### src/rtl/mux_arb_pkg.sv
// Shared types and constants for the two-requester burst arbiter.
package mux_arb_pkg;

  localparam int DEF_WIDTH = 32;

  localparam logic REQ0 = 1'b0;
  localparam logic REQ1 = 1'b1;

  typedef enum logic {
    ST_IDLE = 1'b0,
    ST_LOCK = 1'b1
  } state_e;

endpackage

### src/rtl/mux_arb_2to1_if.sv
// Handshake bundle between the two requesters, the arbiter and the downstream port.
interface mux_arb_2to1_if
  import mux_arb_pkg::*;
#(
  parameter int WIDTH = DEF_WIDTH
);

  logic             in0_valid;
  logic [WIDTH-1:0] in0_data;
  logic             in0_last;
  logic             in0_ready;

  logic             in1_valid;
  logic [WIDTH-1:0] in1_data;
  logic             in1_last;
  logic             in1_ready;

  logic             out_valid;
  logic [WIDTH-1:0] out_data;
  logic             out_last;
  logic             out_src;
  logic             out_ready;

  logic             busy;

  modport slave (
    input  in0_valid, in0_data, in0_last,
    input  in1_valid, in1_data, in1_last,
    input  out_ready,
    output in0_ready, in1_ready,
    output out_valid, out_data, out_last, out_src,
    output busy
  );

  modport master (
    output in0_valid, in0_data, in0_last,
    output in1_valid, in1_data, in1_last,
    output out_ready,
    input  in0_ready, in1_ready,
    input  out_valid, out_data, out_last, out_src,
    input  busy
  );

endinterface

### src/rtl/arb_pick.sv
// Winner selection for the burst arbiter.
// MUX_ARB_RR_EN selects round-robin tie breaking; otherwise requester 0 wins ties.
module arb_pick
  import mux_arb_pkg::*;
(
  input  logic   valid0,
  input  logic   valid1,
  input  state_e state,
  input  logic   owner,
  input  logic   last_owner,
  output logic   winner
);

  logic tie_pick_s;

`ifdef MUX_ARB_RR_EN
  assign tie_pick_s = ~last_owner;
`else
  logic unused_last_owner_s;
  assign unused_last_owner_s = last_owner;
  assign tie_pick_s          = REQ0;
`endif

  // owner keeps the grant mid-burst; otherwise a lone requester or the tie rule wins
  always_comb begin
    winner = REQ0;
    case (state)
      ST_LOCK: winner = owner;
      ST_IDLE: begin
        if (valid0 && !valid1) begin
          winner = REQ0;
        end else if (valid1 && !valid0) begin
          winner = REQ1;
        end else begin
          winner = tie_pick_s;
        end
      end
      default: winner = REQ0;
    endcase
  end

endmodule

### src/rtl/mux_arb_chk.sv
// Requester protocol checker, built only with MUX_ARB_ASSERT_EN defined:
// a pending beat must stay valid with stable data/last until accepted.
`ifdef MUX_ARB_ASSERT_EN
module mux_arb_chk #(
  parameter int WIDTH = 32
) (
  input logic             clk,
  input logic             rst_n,
  input logic             valid,
  input logic             ready,
  input logic             last,
  input logic [WIDTH-1:0] data
);

  property p_hold_pending;
    @(posedge clk) disable iff (!rst_n)
      (valid && !ready) |=> (valid && $stable(data) && $stable(last));
  endproperty

  a_hold_pending: assert property (p_hold_pending)
    else $error("requester changed a pending beat");

endmodule
`endif

### src/rtl/mux_arb_2to1.sv
// Two-requester burst arbiter driving one registered output slot.
// Optional: MUX_ARB_RR_EN (round-robin ties, in arb_pick), MUX_ARB_ASSERT_EN (protocol checkers).
module mux_arb_2to1
  import mux_arb_pkg::*;
#(
  parameter int WIDTH = DEF_WIDTH
) (
  input logic           clk,
  input logic           rst_n,
  mux_arb_2to1_if.slave bus
);

  state_e           state_r;
  logic             owner_r;
  logic             last_owner_r;
  logic             out_valid_r;
  logic [WIDTH-1:0] out_data_r;
  logic             out_last_r;
  logic             out_src_r;

  logic             winner_s;
  logic             slot_free_s;
  logic             win_valid_s;
  logic [WIDTH-1:0] win_data_s;
  logic             win_last_s;
  logic             accept_s;
  logic             rdy0_s;
  logic             rdy1_s;

  arb_pick u_pick (
    .valid0     (bus.in0_valid),
    .valid1     (bus.in1_valid),
    .state      (state_r),
    .owner      (owner_r),
    .last_owner (last_owner_r),
    .winner     (winner_s)
  );

  // 2:1 datapath mux on the winner plus the ready/accept handshake
  always_comb begin
    slot_free_s = !out_valid_r || bus.out_ready;
    if (winner_s == REQ1) begin
      win_valid_s = bus.in1_valid;
      win_data_s  = bus.in1_data;
      win_last_s  = bus.in1_last;
    end else begin
      win_valid_s = bus.in0_valid;
      win_data_s  = bus.in0_data;
      win_last_s  = bus.in0_last;
    end
    accept_s = win_valid_s && slot_free_s && rst_n;
    if (!rst_n) begin
      rdy0_s = 1'b0;
      rdy1_s = 1'b0;
    end else begin
      rdy0_s = slot_free_s && (winner_s == REQ0);
      rdy1_s = slot_free_s && (winner_s == REQ1);
    end
  end

  // output slot, burst lock state and tie history
  always_ff @(posedge clk or negedge rst_n) begin
    if (!rst_n) begin
      state_r      <= ST_IDLE;
      owner_r      <= REQ0;
      last_owner_r <= REQ1;
      out_valid_r  <= 1'b0;
      out_data_r   <= {WIDTH{1'b0}};
      out_last_r   <= 1'b0;
      out_src_r    <= REQ0;
    end else if (accept_s) begin
      out_valid_r <= 1'b1;
      out_data_r  <= win_data_s;
      out_last_r  <= win_last_s;
      out_src_r   <= winner_s;
      if (win_last_s) begin
        last_owner_r <= winner_s;
      end
      case (state_r)
        ST_IDLE: begin
          if (!win_last_s) begin
            state_r <= ST_LOCK;
            owner_r <= winner_s;
          end
        end
        ST_LOCK: begin
          if (win_last_s) begin
            state_r <= ST_IDLE;
          end
        end
        default: state_r <= ST_IDLE;
      endcase
    end else if (bus.out_ready) begin
      out_valid_r <= 1'b0;
    end
  end

  assign bus.in0_ready = rdy0_s;
  assign bus.in1_ready = rdy1_s;
  assign bus.out_valid = out_valid_r;
  assign bus.out_data  = out_data_r;
  assign bus.out_last  = out_last_r;
  assign bus.out_src   = out_src_r;
  assign bus.busy      = (state_r == ST_LOCK);

`ifdef MUX_ARB_ASSERT_EN
  mux_arb_chk #(.WIDTH(WIDTH)) u_chk0 (
    .clk(clk), .rst_n(rst_n), .valid(bus.in0_valid), .ready(bus.in0_ready),
    .last(bus.in0_last), .data(bus.in0_data)
  );
  mux_arb_chk #(.WIDTH(WIDTH)) u_chk1 (
    .clk(clk), .rst_n(rst_n), .valid(bus.in1_valid), .ready(bus.in1_ready),
    .last(bus.in1_last), .data(bus.in1_data)
  );
`endif

endmodule

### src/flat_wrapper.sv
// flat-port wrapper written by rule: the top's interface ports become plain ports
module mux_arb_2to1_flat import mux_arb_pkg::*;
#(
  parameter int WIDTH = DEF_WIDTH
)
  (clk, rst_n, bus_in0_valid, bus_in0_data, bus_in0_last, bus_in1_valid, bus_in1_data, bus_in1_last, bus_out_ready, bus_in0_ready, bus_in1_ready, bus_out_valid, bus_out_data, bus_out_last, bus_out_src, bus_busy);
  mux_arb_2to1_if #(.WIDTH(WIDTH)) bus_i ();
  input logic clk;
  input logic rst_n;
  input wire logic [$bits(bus_i.in0_valid)-1:0] bus_in0_valid;
  input wire logic [$bits(bus_i.in0_data)-1:0] bus_in0_data;
  input wire logic [$bits(bus_i.in0_last)-1:0] bus_in0_last;
  input wire logic [$bits(bus_i.in1_valid)-1:0] bus_in1_valid;
  input wire logic [$bits(bus_i.in1_data)-1:0] bus_in1_data;
  input wire logic [$bits(bus_i.in1_last)-1:0] bus_in1_last;
  input wire logic [$bits(bus_i.out_ready)-1:0] bus_out_ready;
  output wire logic [$bits(bus_i.in0_ready)-1:0] bus_in0_ready;
  output wire logic [$bits(bus_i.in1_ready)-1:0] bus_in1_ready;
  output wire logic [$bits(bus_i.out_valid)-1:0] bus_out_valid;
  output wire logic [$bits(bus_i.out_data)-1:0] bus_out_data;
  output wire logic [$bits(bus_i.out_last)-1:0] bus_out_last;
  output wire logic [$bits(bus_i.out_src)-1:0] bus_out_src;
  output wire logic [$bits(bus_i.busy)-1:0] bus_busy;
  assign bus_i.in0_valid = bus_in0_valid;
  assign bus_i.in0_data = bus_in0_data;
  assign bus_i.in0_last = bus_in0_last;
  assign bus_i.in1_valid = bus_in1_valid;
  assign bus_i.in1_data = bus_in1_data;
  assign bus_i.in1_last = bus_in1_last;
  assign bus_i.out_ready = bus_out_ready;
  assign bus_in0_ready = bus_i.in0_ready;
  assign bus_in1_ready = bus_i.in1_ready;
  assign bus_out_valid = bus_i.out_valid;
  assign bus_out_data = bus_i.out_data;
  assign bus_out_last = bus_i.out_last;
  assign bus_out_src = bus_i.out_src;
  assign bus_busy = bus_i.busy;
  mux_arb_2to1 #(.WIDTH(WIDTH)) u_core (.clk(clk), .rst_n(rst_n), .bus(bus_i));
endmodule
### config.mk
export PLATFORM = asap7
export DESIGN_NAME = mux_arb_2to1_flat
export DESIGN_NICKNAME = d
export VERILOG_FILES = /design/src/rtl/mux_arb_pkg.sv /design/src/rtl/mux_arb_2to1_if.sv /design/src/rtl/arb_pick.sv /design/src/rtl/mux_arb_chk.sv /design/src/rtl/mux_arb_2to1.sv /design/src/flat_wrapper.sv
export SDC_FILE = /design/constraint.sdc
export NUM_CORES = 1
export LEC_CHECK = 0
export BUFFER_PORTS_ARGS = -buffer_cell BUFx2_ASAP7_75t_R
export CELL_PAD_IN_SITES_DETAIL_PLACEMENT = 0
export CELL_PAD_IN_SITES_GLOBAL_PLACEMENT = 1
export CORE_ASPECT_RATIO = 0.5
export CORE_MARGIN = 1.2
export CORE_UTILIZATION = 30
export CORNER = WC
export CTS_CLUSTER_SIZE = 12
export DETAILED_ROUTE_END_ITERATION = 8
export GPL_TIMING_DRIVEN = 0
export PLACE_DENSITY = 0.77
export REMOVE_ABC_BUFFERS = 1
export SYNTH_ARGS = -nofsm -noshare
export SYNTH_HDL_FRONTEND = slang
export SYNTH_SLANG_ARGS = --single-unit
export TNS_END_PERCENT = 5
### constraint.sdc
# times in ps, capacitances in fF
create_clock -name clk -period 710 [get_ports clk]
set_input_delay 0 -clock clk [delete_from_list [all_inputs] [get_ports clk]]
set_output_delay 0 -clock clk [all_outputs]
set_load 1 [all_outputs]
Word level (Yosys, flattened, before mapping)
Cells that the tools add are included.
{"block": "op_classes", "addsub": 0, "mul": 0, "div": 0, "magnitude_cmp": 0, "n_eq_ne": 0, "shift": 0, "n_mux": 11, "bitwise": 3, "reduce_logical": 12}
{"cell": "2-to-1 mux 32 bit", "n": 1}
{"cell": "2-to-1 mux 1 bit", "n": 9}
{"cell": "logical AND 1 bit", "n": 6}
{"cell": "logical NOT 1 bit", "n": 3}
{"cell": "NOT 1 bit", "n": 3}
{"cell": "AND reduction 3 bit", "n": 1}
{"cell": "one-hot mux 1 bit (2 select lines)", "n": 1}
{"cell": "nonzero test 2 bit", "n": 1}
{"cell": "logical OR 1 bit", "n": 1}
{"block": "totals", "reg_bits": 37, "latchBits": 0, "ramBits": 0, "romBits": 0, "in_bits": 71, "n_memories": 0}

Depth between registers and ports, before layout
Gate-level depths: netlist of run 1.
{"block": "depth", "word_depth": 9, "ltp_mapped": 6, "depth_no_buf": 4}

Cells and area by module
A second synthesis of run 1 with hierarchy kept.
{"block": "unflattened", "hier_cells": 252, "hier_area_um2": 32.178}
{"module": "mux_arb_2to1", "instances": 1, "cells_each": 248, "area_each_um2": 31.712}
{"module": "arb_pick", "instances": 1, "cells_each": 4, "area_each_um2": 0.467}

Worst setup path before layout of run 1
No wires, ideal clock.
{"block": "synth_timing", "kind": "register to register", "from": "reg u_core.owner_r", "to": "reg u_core.out_data_r[12] (netlist: u_core.bus.out_data[12])", "setup_time_ps": 34.1, "t_arrival_ps": 324.2, "required_ps": 675.9, "setup_slack_ps": 351.7, "stages_incl_launch_ff": 6, "path_cell_list": "DFFASRHQNx1 -> AND2x2 -> AO211x2 -> NAND2x2 -> BUFx2 -> OA21x2"}
{"block": "synth_between", "elab_chain_cells": 4, "elab_cells_between_ends": 5, "classes_between": "3 x mux; 2 x reduce/logical"}
{"item": "start: declaration", "line": "mux_arb_2to1.sv:14", "source": "logic owner_r;"}
{"item": "start signal: assignment", "line": "mux_arb_2to1.sv:83", "source": "owner_r <= winner_s;"}
{"item": "one-hot mux 1 bit (2 select lines) (*)", "line": "arb_pick.sv:27", "source": "case (state)"}
{"item": "2-to-1 mux 1 bit", "line": "mux_arb_2to1.sv:42", "source": "if (winner_s == REQ1) begin"}
{"item": "logical AND 1 bit (2 in a row)", "line": "mux_arb_2to1.sv:51", "source": "accept_s = win_valid_s && slot_free_s && rst_n;"}
{"item": "end signal: assignment", "line": "mux_arb_2to1.sv:68", "source": "out_data_r <= {WIDTH{1'b0}};"}
{"item": "end signal: assignment", "line": "mux_arb_2to1.sv:73", "source": "out_data_r <= win_data_s;"}
{"item": "end: declaration", "line": "mux_arb_2to1.sv:17", "source": "logic [WIDTH-1:0] out_data_r;"}
Every way passes the cells marked *; elsewhere a longest branch is shown, timed or not.
A chain may end at the register's enable or synchronous reset.

Worst setup path after layout of run 1
{"block": "layout_timing", "from": "reg u_core.state_r (netlist: u_core.bus.busy)", "to": "reg u_core.out_src_r (netlist: u_core.bus.out_src)"}
{"block": "layout_between", "elab_chain_cells": 5}
{"item": "start: declaration", "line": "mux_arb_2to1.sv:13", "source": "state_e state_r;"}
{"item": "start signal: assignment", "line": "mux_arb_2to1.sv:64", "source": "state_r <= ST_IDLE;"}
{"item": "start signal: assignment", "line": "mux_arb_2to1.sv:82", "source": "state_r <= ST_LOCK;"}
{"item": "start signal: assignment", "line": "mux_arb_2to1.sv:88", "source": "state_r <= ST_IDLE;"}
{"item": "NOT 1 bit (no line)"}
{"item": "one-hot mux 1 bit (2 select lines) (*)", "line": "arb_pick.sv:27"}
{"item": "2-to-1 mux 1 bit", "line": "mux_arb_2to1.sv:42"}
{"item": "logical AND 1 bit (2 in a row)", "line": "mux_arb_2to1.sv:51"}
{"item": "end signal: assignment", "line": "mux_arb_2to1.sv:75", "source": "out_src_r <= winner_s;"}
{"item": "end: declaration", "line": "mux_arb_2to1.sv:19", "source": "logic out_src_r;"}
Marks and branches as above.

==> metrics.txt, run 1 <==
# TYPE chip_impl_metric gauge
chip_impl_metric{name="drt_wl_total",unit="um"} 889
chip_impl_metric{name="area.growth.synth_to_final",unit="%"} 39.0
chip_impl_metric{name="drt-pass1-iter-count",unit=""} 4
chip_impl_metric{name="m2_wl",unit="um"} 319
chip_impl_metric{name="worst_r2r_path_depth",unit=""} 3
chip_impl_metric{name="num-nets-final",unit=""} 498
chip_impl_metric{name="fin_crit_sh",unit="%"} 77.9
chip_impl_metric{name="num_vias",unit=""} 2904
chip_impl_metric{name="wl_m4",unit="um"} 51
chip_impl_metric{name="grt_overflow_total",unit=""} 0
chip_impl_metric{name="post-synth-top-area-fraction",unit="%"} 41.5
chip_impl_metric{name="layout.core_utilization",unit="%"} 43.1
chip_impl_metric{name="synth_area",unit="um2"} 33.8
chip_impl_metric{name="critPathMaxStageDelay",unit="ps"} 162
chip_impl_metric{name="clk_latency",unit="ps"} 80
chip_impl_metric{name="grt_util_overall",unit="%"} 6.30
chip_impl_metric{name="die_height",unit="um"} 9.91
chip_impl_metric{name="drc",unit=""} 0
chip_impl_info{name="ys_top_cells_by_area",value="DFFASRHQNx1_ASAP7_75t_R 41%, AO22x1_ASAP7_75t_R 12%, OA21x2_ASAP7_75t_R 10%"} 1
chip_impl_info{name="hold_end",value="u_core.bus.out_data[6]"} 1
chip_impl_metric{name="hpwl",unit="um"} 606
chip_impl_metric{name="drt-wirelength-per-cell",unit="um"} 1.84
chip_impl_info{name="rsz_0062_raised_after_global_routing",value="no"} 1
chip_impl_metric{name="cts.sink_count",unit=""} 37
chip_impl_metric{name="design.core.area",unit="um2"} 109
chip_impl_metric{name="ir_worst_vdd",unit="mV"} 1.53
chip_impl_info{name="worst_setup_path_end_kind",value="flip-flop"} 1
chip_impl_metric{name="n_antenna_cell",unit=""} 0
chip_impl_metric{name="cp_max_fo",unit=""} 36
chip_impl_metric{name="numPortBuffers",unit=""} 108
chip_impl_metric{name="worst-path-buf-inv",unit=""} 0
chip_impl_metric{name="clockBufferDepth",unit=""} 2
chip_impl_info{name="root_buffer",value="BUFx4_ASAP7_75t_R"} 1
chip_impl_metric{name="power.density_cell_area",unit="mW/mm2"} 6390
chip_impl_info{name="timing.setup.critical_path_class",value="flip-flop to flip-flop"} 1
chip_impl_info{name="worst_path_dominant_cell_family",value="compound AO/OA/AOI/OAI gates"} 1
chip_impl_metric{name="cts_setup_buffers",unit=""} 0
chip_impl_info{name="worstSetupStartpoint",value="u_core.bus.busy"} 1
chip_impl_metric{name="pin_slew_with_the_least_headroom_to_its_limit",unit="ps"} 224
chip_impl_info{name="cts_tree",value="built"} 1
chip_impl_metric{name="dr_wl_m3",unit="um"} 418
chip_impl_info{name="worstPathCellList",value="AO211x2 -> NAND2x2 -> AO32x1"} 1
chip_impl_metric{name="period_needed",unit="ps"} 553
chip_impl_metric{name="global_route_wire_length_before_repair",unit="mm"} 1.40
chip_impl_metric{name="synth.ff_latch_count",unit=""} 37
chip_impl_metric{name="syn_avg_cell_area",unit="um2"} 0.135
chip_impl_info{name="hold_class",value="primary input to flip-flop"} 1
chip_impl_metric{name="ys_async_sr_fraction",unit="%"} 100
chip_impl_metric{name="timing.max_slew.rel_slack",unit="%"} 30.0
chip_impl_metric{name="finalHoldViolations",unit=""} 0
chip_impl_metric{name="power_leakage",unit="nW"} 437
chip_impl_metric{name="place_congestion",unit=""} 0.517
chip_impl_metric{name="vias_per_cell",unit=""} 6.02
chip_impl_metric{name="holdPathStages",unit=""} 4
chip_impl_metric{name="synth-seq-area-share",unit="%"} 41.5
chip_impl_metric{name="die_area",unit="um2"} 173
chip_impl_metric{name="netlist_instances",unit=""} 250
chip_impl_metric{name="clkTransAtPathRegs",unit="ps"} 33
chip_impl_metric{name="number_of_buffers_added_by_the_clock_tree_synthesis_step",unit=""} 5
chip_impl_metric{name="ioPinCount",unit=""} 109
chip_impl_info{name="synth.most_common_cell",value="INVx1_ASAP7_75t_R"} 1
chip_impl_info{name="min_from",value="bus_in0_data[6]"} 1
chip_impl_metric{name="worst_clock_skew",unit="ps"} 4.99
chip_impl_metric{name="post_cts_repair_resize_count",unit=""} 0
chip_impl_metric{name="effective_utilization_at_floorplan",unit="%"} 31.0
chip_impl_info{name="crit_slowest_cell",value="DFFASRHQNx1_ASAP7_75t_R"} 1
chip_impl_info{name="yosys_most_used_dff",value="DFFASRHQNx1_ASAP7_75t_R"} 1
chip_impl_metric{name="setup_tns",unit="ps"} 0
chip_impl_info{name="run_status",value="finished clean"} 1
chip_impl_metric{name="h-tree-depth",unit=""} 2
chip_impl_metric{name="required_arrival_time_at_the_worst_endpoint",unit="ps"} 760
chip_impl_metric{name="yosys_warnings",unit=""} 1
chip_impl_metric{name="fraction_of_final_layout_cells_sized_beyond_drive_strength_1",unit="%"} 56.5
chip_impl_metric{name="placement_rows",unit=""} 27
chip_impl_metric{name="reg2reg_slack",unit="ps"} 157
chip_impl_metric{name="die_w",unit="um"} 17.4
chip_impl_metric{name="ant_nets",unit=""} 0
chip_impl_metric{name="setup-violations-final",unit=""} 0
chip_impl_metric{name="cp.arrival",unit="ps"} 603
chip_impl_metric{name="max_freq",unit="MHz"} 1810
chip_impl_metric{name="cap_viol_max_count",unit=""} 0
chip_impl_info{name="synth_top_cells_by_count",value="39 x INVx1_ASAP7_75t_R, 37 x DFFASRHQNx1_ASAP7_75t_R, 35 x AND2x2_ASAP7_75t_R, 35 x AO21x1_ASAP7_75t_R, 34 x OA21x2_ASAP7_75t_R"} 1
chip_impl_info{name="synth.largest_area_cell",value="DFFASRHQNx1_ASAP7_75t_R"} 1
chip_impl_info{name="r2r-end",value="u_core.bus.out_src"} 1
chip_impl_metric{name="post_synth_num_cell_types",unit=""} 26
chip_impl_metric{name="maxSlewViolCount",unit=""} 0
chip_impl_metric{name="first_iter_violations",unit=""} 50
chip_impl_metric{name="grt_start_max_net_pins",unit=""} 38
chip_impl_info{name="crit_path_start_kind",value="flip-flop"} 1
chip_impl_info{name="crit-reg2reg-launch",value="u_core.bus.busy"} 1
chip_impl_metric{name="first_global_vias",unit=""} 2977
[cell families after synthesis]
kind of cell	count (synthesis)	synth area share [%]
simple gates	43	11.6
flops	37	41.5
other cells	1	0.129
compound gates	109	35.6
buf+inv	60	11.2
[registers in the layout, summed over array words and instances, names as in the netlist]
register / flops
u_core.bus.busy: 1
u_core.bus.out_data: 32
u_core.bus.out_valid: 1
u_core.bus.out_last: 1
u_core.owner_r: 1
u_core.bus.out_src: 1
[power breakdown]
group	total (W)	internal [W]	leakage, nW	switching (W)
clock	0.0000286	0.0000131	11.1	0.0000154
combinational	0.000175	0.0000964	329	0.0000782
sequential	0.0000967	0.0000864	96.9	0.0000103
[worst register-to-register path, stage by stage (launching register included)]
cell	delay, ps
DFFASRHQNx1_ASAP7_75t_R	162
AO211x2_ASAP7_75t_R	122
NAND2x2_ASAP7_75t_R	156
AO32x1_ASAP7_75t_R	84
[placed cells by master (no fill, tap or decap), types with 2 or more instances in the layout]
| cell | synthesis | layout |
|---|---|---|
| OAI21x1_ASAP7_75t_R | 2 | 2 |
| BUFx4_ASAP7_75t_R | 0 | 5 |
| BUFx2_ASAP7_75t_R | 12 | 157 |
| TIEHIx1_ASAP7_75t_R | 1 | 37 |
| AND3x1_ASAP7_75t_R | 2 | 2 |
| DFFASRHQNx1_ASAP7_75t_R | 37 | 37 |
| AO22x2_ASAP7_75t_R | 2 | 2 |
| AO22x1_ASAP7_75t_R | 31 | 31 |
| INVx1_ASAP7_75t_R | 39 | 39 |
| OA21x2_ASAP7_75t_R | 34 | 34 |
| AND2x2_ASAP7_75t_R | 35 | 35 |
| AO21x1_ASAP7_75t_R | 35 | 35 |
[area by class of cell]
class	instances	area [um2]
fillers	608	62.0
well taps	54	1.57
flip-flops and latches	37	14.0
repair buffers	154	11.2
clock buffers	8	0.729
tie cells	37	1.62
multi-input cells	152	16.0
inverters	40	1.85
[per-layer routing]
layer	vias up	global-route usage, %	part of all wire [%]
M1	1157	-	-
M2	1483	12.5	36
M3	162	12.8	47
M4	102	1.65	5.7
M5	0	3.89	11
M6	0	0	0
M7	-	0	0
[metrics by stage]
step | instance area (um2) | total power, W | cells | setup slack, ps | hold WS, ps
after CTS | 47.0 | 0.000303 | 482 | 156 | 4.74
after global routing | 47.0 | 0.000314 | 482 | 134 | 3.96
after detailed placement | 42.9 | 0.000270 | 428 | 158 | 24.6
final | 47.0 | 0.000300 | 482 | 157 | 5.93
after floorplan | 33.5 | 0.000220 | 266 | 243 | -28.2
after global placement | 42.9 | 0.000269 | 428 | 156 | 23.9
[timing repair]
action                     4_1_cts  5_1_grt
hold endpoints to repair        74        0
setup endpoints to repair        0        0
hold buffers                    46        0
[how the worst max path moves through the flow]
stage / to / slack (ps) / depth (start not counted)
after floorplan: u_core.bus.out_src / 243 / 3
after global placement: u_core.bus.out_src / 156 / 4
after detailed placement: u_core.bus.out_src / 158 / 4
after CTS: u_core.bus.out_src / 156 / 3
after global routing: u_core.bus.out_valid / 134 / 4
final: u_core.bus.out_src / 157 / 3
(Power assumes the default switching activity.)
==> inputs of run 2 (changes only) <==
clock period = 510 ps   (was 710 ps; I/O delays follow)
==> metrics.txt, run 2 (synthesis gave the netlist of run 1 again) <==
# TYPE chip_impl_metric gauge
chip_impl_metric{name="die_w",unit="um"} 17.4
chip_impl_metric{name="holdWs",unit="ps"} 2.60
chip_impl_metric{name="pre_cts_ws",unit="ps"} -42.2
chip_impl_metric{name="final_critical_path_setup_slack",unit="ps"} 7.10
chip_impl_info{name="run_status",value="finished clean"} 1
chip_impl_metric{name="ir_worst_vdd",unit="mV"} 2.05
chip_impl_metric{name="ioPinCount",unit=""} 109
chip_impl_metric{name="dr_wl_m3",unit="um"} 430
chip_impl_metric{name="worst_clock_skew",unit="ps"} 5.19
chip_impl_metric{name="first_global_vias",unit=""} 2981
chip_impl_info{name="crit_path_start_kind",value="flip-flop"} 1
chip_impl_info{name="mostFrequentLayoutCell",value="BUFx2_ASAP7_75t_R"} 1
chip_impl_info{name="hold_class",value="primary input to flip-flop"} 1
chip_impl_info{name="timing.setup.critical_path_class",value="flip-flop to flip-flop"} 1
chip_impl_metric{name="grt_util_overall",unit="%"} 6.29
chip_impl_metric{name="design.core.area",unit="um2"} 109
chip_impl_metric{name="area.growth.synth_to_final",unit="%"} 39.8
chip_impl_info{name="worstSetupStartpoint",value="u_core.bus.busy"} 1
chip_impl_metric{name="place_congestion",unit=""} 0.517
chip_impl_metric{name="cp_max_fo",unit=""} 36
chip_impl_info{name="worst_setup_path_end_kind",value="flip-flop"} 1
chip_impl_metric{name="comb_power_share",unit="%"} 58.4
chip_impl_metric{name="internal_power_of_the_cells",unit="W"} 0.000273
chip_impl_metric{name="power.total",unit="W"} 0.000420
chip_impl_metric{name="finalNonFillerCells",unit=""} 484
chip_impl_info{name="crit-reg2reg-launch",value="u_core.bus.busy"} 1
chip_impl_metric{name="fin_crit_sh",unit="%"} 98.6
chip_impl_metric{name="max_freq",unit="MHz"} 1990
chip_impl_metric{name="largest_register_ff_count",unit=""} 32
chip_impl_metric{name="hpwl",unit="um"} 606
chip_impl_metric{name="net-switching-power",unit="W"} 0.000146
chip_impl_info{name="top_layer_used",value="M5"} 1
chip_impl_info{name="rsz_0062_raised_after_global_routing",value="yes"} 1
chip_impl_metric{name="global_route_wire_length_before_repair",unit="mm"} 1.40
chip_impl_metric{name="power.density_cell_area",unit="mW/mm2"} 8880
chip_impl_info{name="crit_end",value="u_core.bus.out_data[4]"} 1
chip_impl_metric{name="grt_overflow_total",unit=""} 0
chip_impl_metric{name="number_of_buffers_added_by_the_clock_tree_synthesis_step",unit=""} 5
chip_impl_metric{name="required_arrival_time_at_the_worst_endpoint",unit="ps"} 562
chip_impl_metric{name="cts.sink_count",unit=""} 37
chip_impl_metric{name="clock_power_share",unit="%"} 9.5
chip_impl_metric{name="first_iter_violations",unit=""} 53
chip_impl_metric{name="clkTransAtPathRegs",unit="ps"} 34
chip_impl_metric{name="worst_r2r_path_depth",unit=""} 3
chip_impl_metric{name="wl_m4",unit="um"} 52
chip_impl_metric{name="reg2reg_slack",unit="ps"} 7
chip_impl_metric{name="maxSlewViolCount",unit=""} 0
chip_impl_metric{name="n_antenna_cell",unit=""} 0
chip_impl_metric{name="placed_cell_area",unit="um2"} 42.9
chip_impl_metric{name="finalHoldViolations",unit=""} 0
chip_impl_metric{name="num-nets-final",unit=""} 500
chip_impl_metric{name="setup-violations-final",unit=""} 0
chip_impl_metric{name="clk_latency",unit="ps"} 80
chip_impl_metric{name="drc",unit=""} 0
chip_impl_metric{name="num_vias",unit=""} 2976
chip_impl_metric{name="power_switching_share",unit="%"} 34.8
chip_impl_info{name="root_buffer",value="BUFx4_ASAP7_75t_R"} 1
chip_impl_metric{name="drt-wirelength-per-cell",unit="um"} 1.88
chip_impl_metric{name="timing.max_slew.rel_slack",unit="%"} 24.4
chip_impl_metric{name="fraction_of_final_layout_cells_sized_beyond_drive_strength_1",unit="%"} 56.7
chip_impl_info{name="cts_tree",value="built"} 1
chip_impl_metric{name="drt_wl_total",unit="um"} 910
chip_impl_metric{name="ant_nets",unit=""} 0
chip_impl_metric{name="period_needed",unit="ps"} 503
chip_impl_metric{name="placement_rows",unit=""} 27
chip_impl_metric{name="pin_slew_with_the_least_headroom_to_its_limit",unit="ps"} 242
chip_impl_metric{name="vias_per_cell",unit=""} 6.15
chip_impl_metric{name="die_height",unit="um"} 9.91
chip_impl_info{name="layout.cells.most_common_list",value="157 x BUFx2_ASAP7_75t_R, 39 x INVx1_ASAP7_75t_R, 37 x DFFASRHQNx1_ASAP7_75t_R, 37 x TIEHIx1_ASAP7_75t_R"} 1
chip_impl_metric{name="cp.arrival",unit="ps"} 555
chip_impl_metric{name="h-tree-depth",unit=""} 2
chip_impl_metric{name="postLayoutCellArea",unit="um2"} 47.3
chip_impl_metric{name="drt-pass1-iter-count",unit=""} 4
chip_impl_metric{name="numPortBuffers",unit=""} 108
chip_impl_metric{name="grt_start_max_net_pins",unit=""} 38
chip_impl_metric{name="clockBufferDepth",unit=""} 2
chip_impl_metric{name="effective_utilization_at_floorplan",unit="%"} 31.0
chip_impl_info{name="r2r-end",value="u_core.bus.out_data[4]"} 1
chip_impl_metric{name="m2_wl",unit="um"} 328
chip_impl_metric{name="cap_viol_max_count",unit=""} 0
chip_impl_metric{name="pwr-share-seq",unit="%"} 32.1
chip_impl_metric{name="die_area",unit="um2"} 173
chip_impl_metric{name="power_leakage",unit="nW"} 441
chip_impl_metric{name="dp_cells",unit=""} 428
run 2: cell count changes in the layout (fill, tap and decap cells not counted):
| cell | change |
|---|---|
| BUFx6f_ASAP7_75t_R | +1 |
| NAND2x2_ASAP7_75t_R | +1 |
run 2: through the flow:
stage / TNS (ps) / util [%]
final: 0 / 43.4
after global routing: -90.2 / 43.4
after CTS: -1060 / 43.1
after detailed placement: -1206 / 39.4
after global placement: -1271 / 39.4
after floorplan: 0 / -
run 2: cell type report:
cell class,count,area (um2)
sequential,37,14.0
timing repair buffer,155,11.4
tie,37,1.62
multi-input combinational,153,16.1
inverter,40,1.85
clock buffer,8,0.729
fill,604,61.7
tap,54,1.57
run 2: how the worst min path moves through the flow:
| stage | from | to | cells past startpoint |
|---|---|---|---|
| 6_report | bus_out_ready | u_core.bus.out_valid | 5 |
| 5_1_grt | bus_out_ready | u_core.bus.out_valid | 5 |
| 4_1_cts | bus_out_ready | u_core.bus.out_valid | 5 |
| 3_5_place_dp | bus_out_ready | u_core.bus.out_valid | 2 |
| 3_3_place_gp | bus_out_ready | u_core.bus.out_valid | 2 |
| 2_1_floorplan | rst_n | u_core.bus.busy | 0 |
run 2: critical path: stages, from the launching register on:
cell	delay, ps
DFFASRHQNx1_ASAP7_75t_R	163
AO211x2_ASAP7_75t_R	123
NAND2x2_ASAP7_75t_R	114
OA21x2_ASAP7_75t_R	61
run 2: what timing repair did:
action	4_1_cts	5_1_grt
gates cloned	0	1
pin swaps	5	3
hold buffers	46	0
hold endpoints to repair	74	0
gates resized for setup	0	1
endpoints found under the setup margin	36	36
setup buffers	0	1
run 2: layer usage:
| metal | up-vias | global-route usage, % |
|---|---|---|
| M7 | - | 0 |
| M6 | 0 | 0 |
| M5 | 0 | 3.89 |
| M4 | 102 | 1.65 |
| M3 | 170 | 12.9 |
| M2 | 1542 | 12.4 |
| M1 | 1162 | - |
run 2: power by group through the flow:
stage	Sequential, W	Clock, W	Combinational (W)
floorplan	0.000135	0	0.000170
global route	0.000137	0.0000427	0.000260
global placement	0.000137	0	0.000238
detailed placement	0.000137	0	0.000239
finish	0.000135	0.0000400	0.000245
CTS	0.000135	0.0000404	0.000246
==> inputs of run 3 (changes only) <==
PLACE_DENSITY = 0.78   (was 0.77)
SYNTH_HIERARCHICAL = 1   (was unset)
SYNTH_MINIMUM_KEEP_SIZE = 0   (was unset)
==> metrics.txt, run 3 <==
# TYPE chip_impl_metric gauge
chip_impl_metric{name="vias_per_cell",unit=""} 6.00
chip_impl_metric{name="place_congestion",unit=""} 0.537
chip_impl_metric{name="critPathMaxStageDelay",unit="ps"} 104
chip_impl_metric{name="design.core.area",unit="um2"} 101
chip_impl_metric{name="clock_power_share",unit="%"} 10.0
chip_impl_metric{name="dp_cells",unit=""} 425
chip_impl_info{name="crit_slowest_cell",value="DFFASRHQNx1_ASAP7_75t_R"} 1
chip_impl_metric{name="max_freq",unit="MHz"} 2020
chip_impl_info{name="cts_tree",value="built"} 1
chip_impl_metric{name="first_iter_violations",unit=""} 100
chip_impl_info{name="crit_path_start_kind",value="flip-flop"} 1
chip_impl_metric{name="cap_viol_max_count",unit=""} 0
chip_impl_metric{name="syn_avg_cell_area",unit="um2"} 0.127
chip_impl_metric{name="grt_util_overall",unit="%"} 6.76
chip_impl_info{name="worst_setup_path_end_kind",value="flip-flop"} 1
chip_impl_info{name="layout.cells.most_common_list",value="160 x BUFx2_ASAP7_75t_R, 66 x AO21x1_ASAP7_75t_R, 40 x INVx1_ASAP7_75t_R"} 1
chip_impl_metric{name="ir_worst_vdd",unit="mV"} 2.24
chip_impl_info{name="run_status",value="finished clean"} 1
chip_impl_metric{name="net-switching-power",unit="W"} 0.000138
chip_impl_metric{name="die_area",unit="um2"} 162
chip_impl_metric{name="clk_latency",unit="ps"} 79
chip_impl_metric{name="worst_clock_skew",unit="ps"} 4.28
chip_impl_metric{name="power.total",unit="W"} 0.000410
chip_impl_metric{name="number_of_buffers_added_by_the_clock_tree_synthesis_step",unit=""} 5
chip_impl_metric{name="hpwl",unit="um"} 572
chip_impl_metric{name="drt-wirelength-per-cell",unit="um"} 1.82
chip_impl_metric{name="cp.arrival",unit="ps"} 546
chip_impl_metric{name="area.growth.synth_to_final",unit="%"} 48.0
chip_impl_metric{name="global_route_wire_length_before_repair",unit="mm"} 1.37
chip_impl_metric{name="drc",unit=""} 0
chip_impl_metric{name="num-nets-final",unit=""} 507
chip_impl_metric{name="effective_utilization_at_floorplan",unit="%"} 31.1
chip_impl_metric{name="placement_rows",unit=""} 26
chip_impl_info{name="mostFrequentLayoutCell",value="BUFx2_ASAP7_75t_R"} 1
chip_impl_metric{name="cts.sink_count",unit=""} 37
chip_impl_metric{name="pwr-share-seq",unit="%"} 31.6
chip_impl_metric{name="ioPinCount",unit=""} 109
chip_impl_metric{name="largest_register_ff_count",unit=""} 32
chip_impl_metric{name="clkTransAtPathRegs",unit="ps"} 32
chip_impl_metric{name="grt_overflow_total",unit=""} 0
chip_impl_metric{name="drt_wl_total",unit="um"} 886
chip_impl_metric{name="grt_start_max_net_pins",unit=""} 43
chip_impl_metric{name="n_antenna_cell",unit=""} 0
chip_impl_metric{name="timing.max_slew.rel_slack",unit="%"} 11.6
chip_impl_metric{name="power_leakage",unit="nW"} 475
chip_impl_metric{name="fraction_of_final_layout_cells_sized_beyond_drive_strength_1",unit="%"} 57.1
chip_impl_metric{name="internal_power_of_the_cells",unit="W"} 0.000271
chip_impl_metric{name="ant_nets",unit=""} 0
chip_impl_metric{name="cp_max_fo",unit=""} 23
chip_impl_metric{name="holdWs",unit="ps"} 2.90
chip_impl_metric{name="clockBufferDepth",unit=""} 2
chip_impl_metric{name="first_global_vias",unit=""} 2934
chip_impl_metric{name="num_vias",unit=""} 2927
chip_impl_metric{name="required_arrival_time_at_the_worst_endpoint",unit="ps"} 561
chip_impl_metric{name="drt-pass1-iter-count",unit=""} 4
chip_impl_info{name="timing.setup.critical_path_class",value="flip-flop to flip-flop"} 1
chip_impl_info{name="rsz_0062_raised_after_global_routing",value="no"} 1
chip_impl_info{name="root_buffer",value="BUFx4_ASAP7_75t_R"} 1
chip_impl_metric{name="period_needed",unit="ps"} 494
chip_impl_metric{name="setup-violations-final",unit=""} 0
chip_impl_metric{name="synth_area",unit="um2"} 31.3
chip_impl_info{name="worstPathCellList",value="INVx2 -> INVx1 -> AO31x2 -> BUFx2 -> AND2x2 -> AO21x2 -> BUFx16f -> NAND2x2 -> OA21x2"} 1
chip_impl_metric{name="numPortBuffers",unit=""} 108
chip_impl_metric{name="power_switching_share",unit="%"} 33.8
chip_impl_metric{name="setup_tns",unit="ps"} 0
chip_impl_metric{name="h-tree-depth",unit=""} 2
chip_impl_metric{name="pin_slew_with_the_least_headroom_to_its_limit",unit="ps"} 283
chip_impl_metric{name="die_height",unit="um"} 9.63
chip_impl_metric{name="comb_power_share",unit="%"} 58.4
chip_impl_info{name="hold_class",value="primary input to flip-flop"} 1
chip_impl_metric{name="layout_filler_cell_count",unit=""} 562
chip_impl_metric{name="die_w",unit="um"} 16.9
chip_impl_metric{name="finalNonFillerCells",unit=""} 488
chip_impl_metric{name="maxSlewViolCount",unit=""} 0
chip_impl_metric{name="netlist_instances",unit=""} 246
chip_impl_metric{name="finalHoldViolations",unit=""} 0
chip_impl_metric{name="yosys_warnings",unit=""} 34
chip_impl_metric{name="fin_crit_sh",unit="%"} 97.0
chip_impl_metric{name="power.density_cell_area",unit="mW/mm2"} 8840
[run 3: timing repair]
action	CTS	global route
gates resized for setup	8	1
hold buffers	45	1
gates cloned	4	1
endpoints found under the setup margin	37	34
setup buffers	5	0
endpoints found under the hold margin	74	1
[run 3: area by class of cell]
class                   instances  area [um2]  area share [%]
flip-flops and latches         37        14.0            30.2
repair buffers                160        11.9            25.7
clock buffers                   7       0.758            1.63
well taps                      52        1.52            3.27
inverters                      42        1.92            4.15
multi-input cells             153        14.6            31.6
tie cells                      37        1.62            3.49
[run 3: layer usage]
metal	track usage, %	wire length [um]
M3	13.5	420
M5	3.79	89
M6	0	0
M7	0	0
M2	14.0	313
M4	1.78	62
[run 3: path summary, 6_finish.rpt]
kind / startpoint / end / slack (ps) / depth (start not counted)
min: bus_in1_data[6] / u_core/bus.out_data[6] / 3 / 4
max: u_core/bus.busy / u_core/bus.out_data[11] / 16 / 9
max reg2reg: u_core/bus.busy / u_core/bus.out_data[11] / 16 / 9
max in group asynchronous: rst_n / u_core/bus.out_data[11] / 402 / 5
min in group asynchronous: rst_n / u_core/bus.out_data[23] / 17 / 5
min reg2reg: u_core/bus.out_valid / u_core/bus.out_valid / 87 / 1
[run 3: metrics by stage]
step | cell area, um2 | utilization [%] | worst slack (ps)
final | 46.4 | 46.0 | 15.5
after CTS | 46.2 | 45.8 | 4.23
after global routing | 46.4 | 46.0 | 1.42
after floorplan | 31.4 | - | -226
after detailed placement | 41.0 | 40.7 | -281
after global placement | 40.8 | 40.4 | -404
[run 3: power groups by stage]
stage | Clock (W) | Combinational (W) | Sequential [W]
3_3_place_gp | 0 | 0.000221 | 0.000131
4_1_cts | 0.0000418 | 0.000241 | 0.000130
5_1_grt | 0.0000441 | 0.000254 | 0.000131
2_1_floorplan | 0 | 0.000157 | 0.000130
3_5_place_dp | 0 | 0.000224 | 0.000131
6_report | 0.0000412 | 0.000239 | 0.000130
[run 3: critical path, delay by kind of cell (launching register included)]
| kind | cells | cell delay (ps) |
|---|---|---|
| buf+inv | 4 | 137 |
| simple gates | 2 | 70 |
| compound gates | 3 | 146 |
| flops | 1 | 104 |
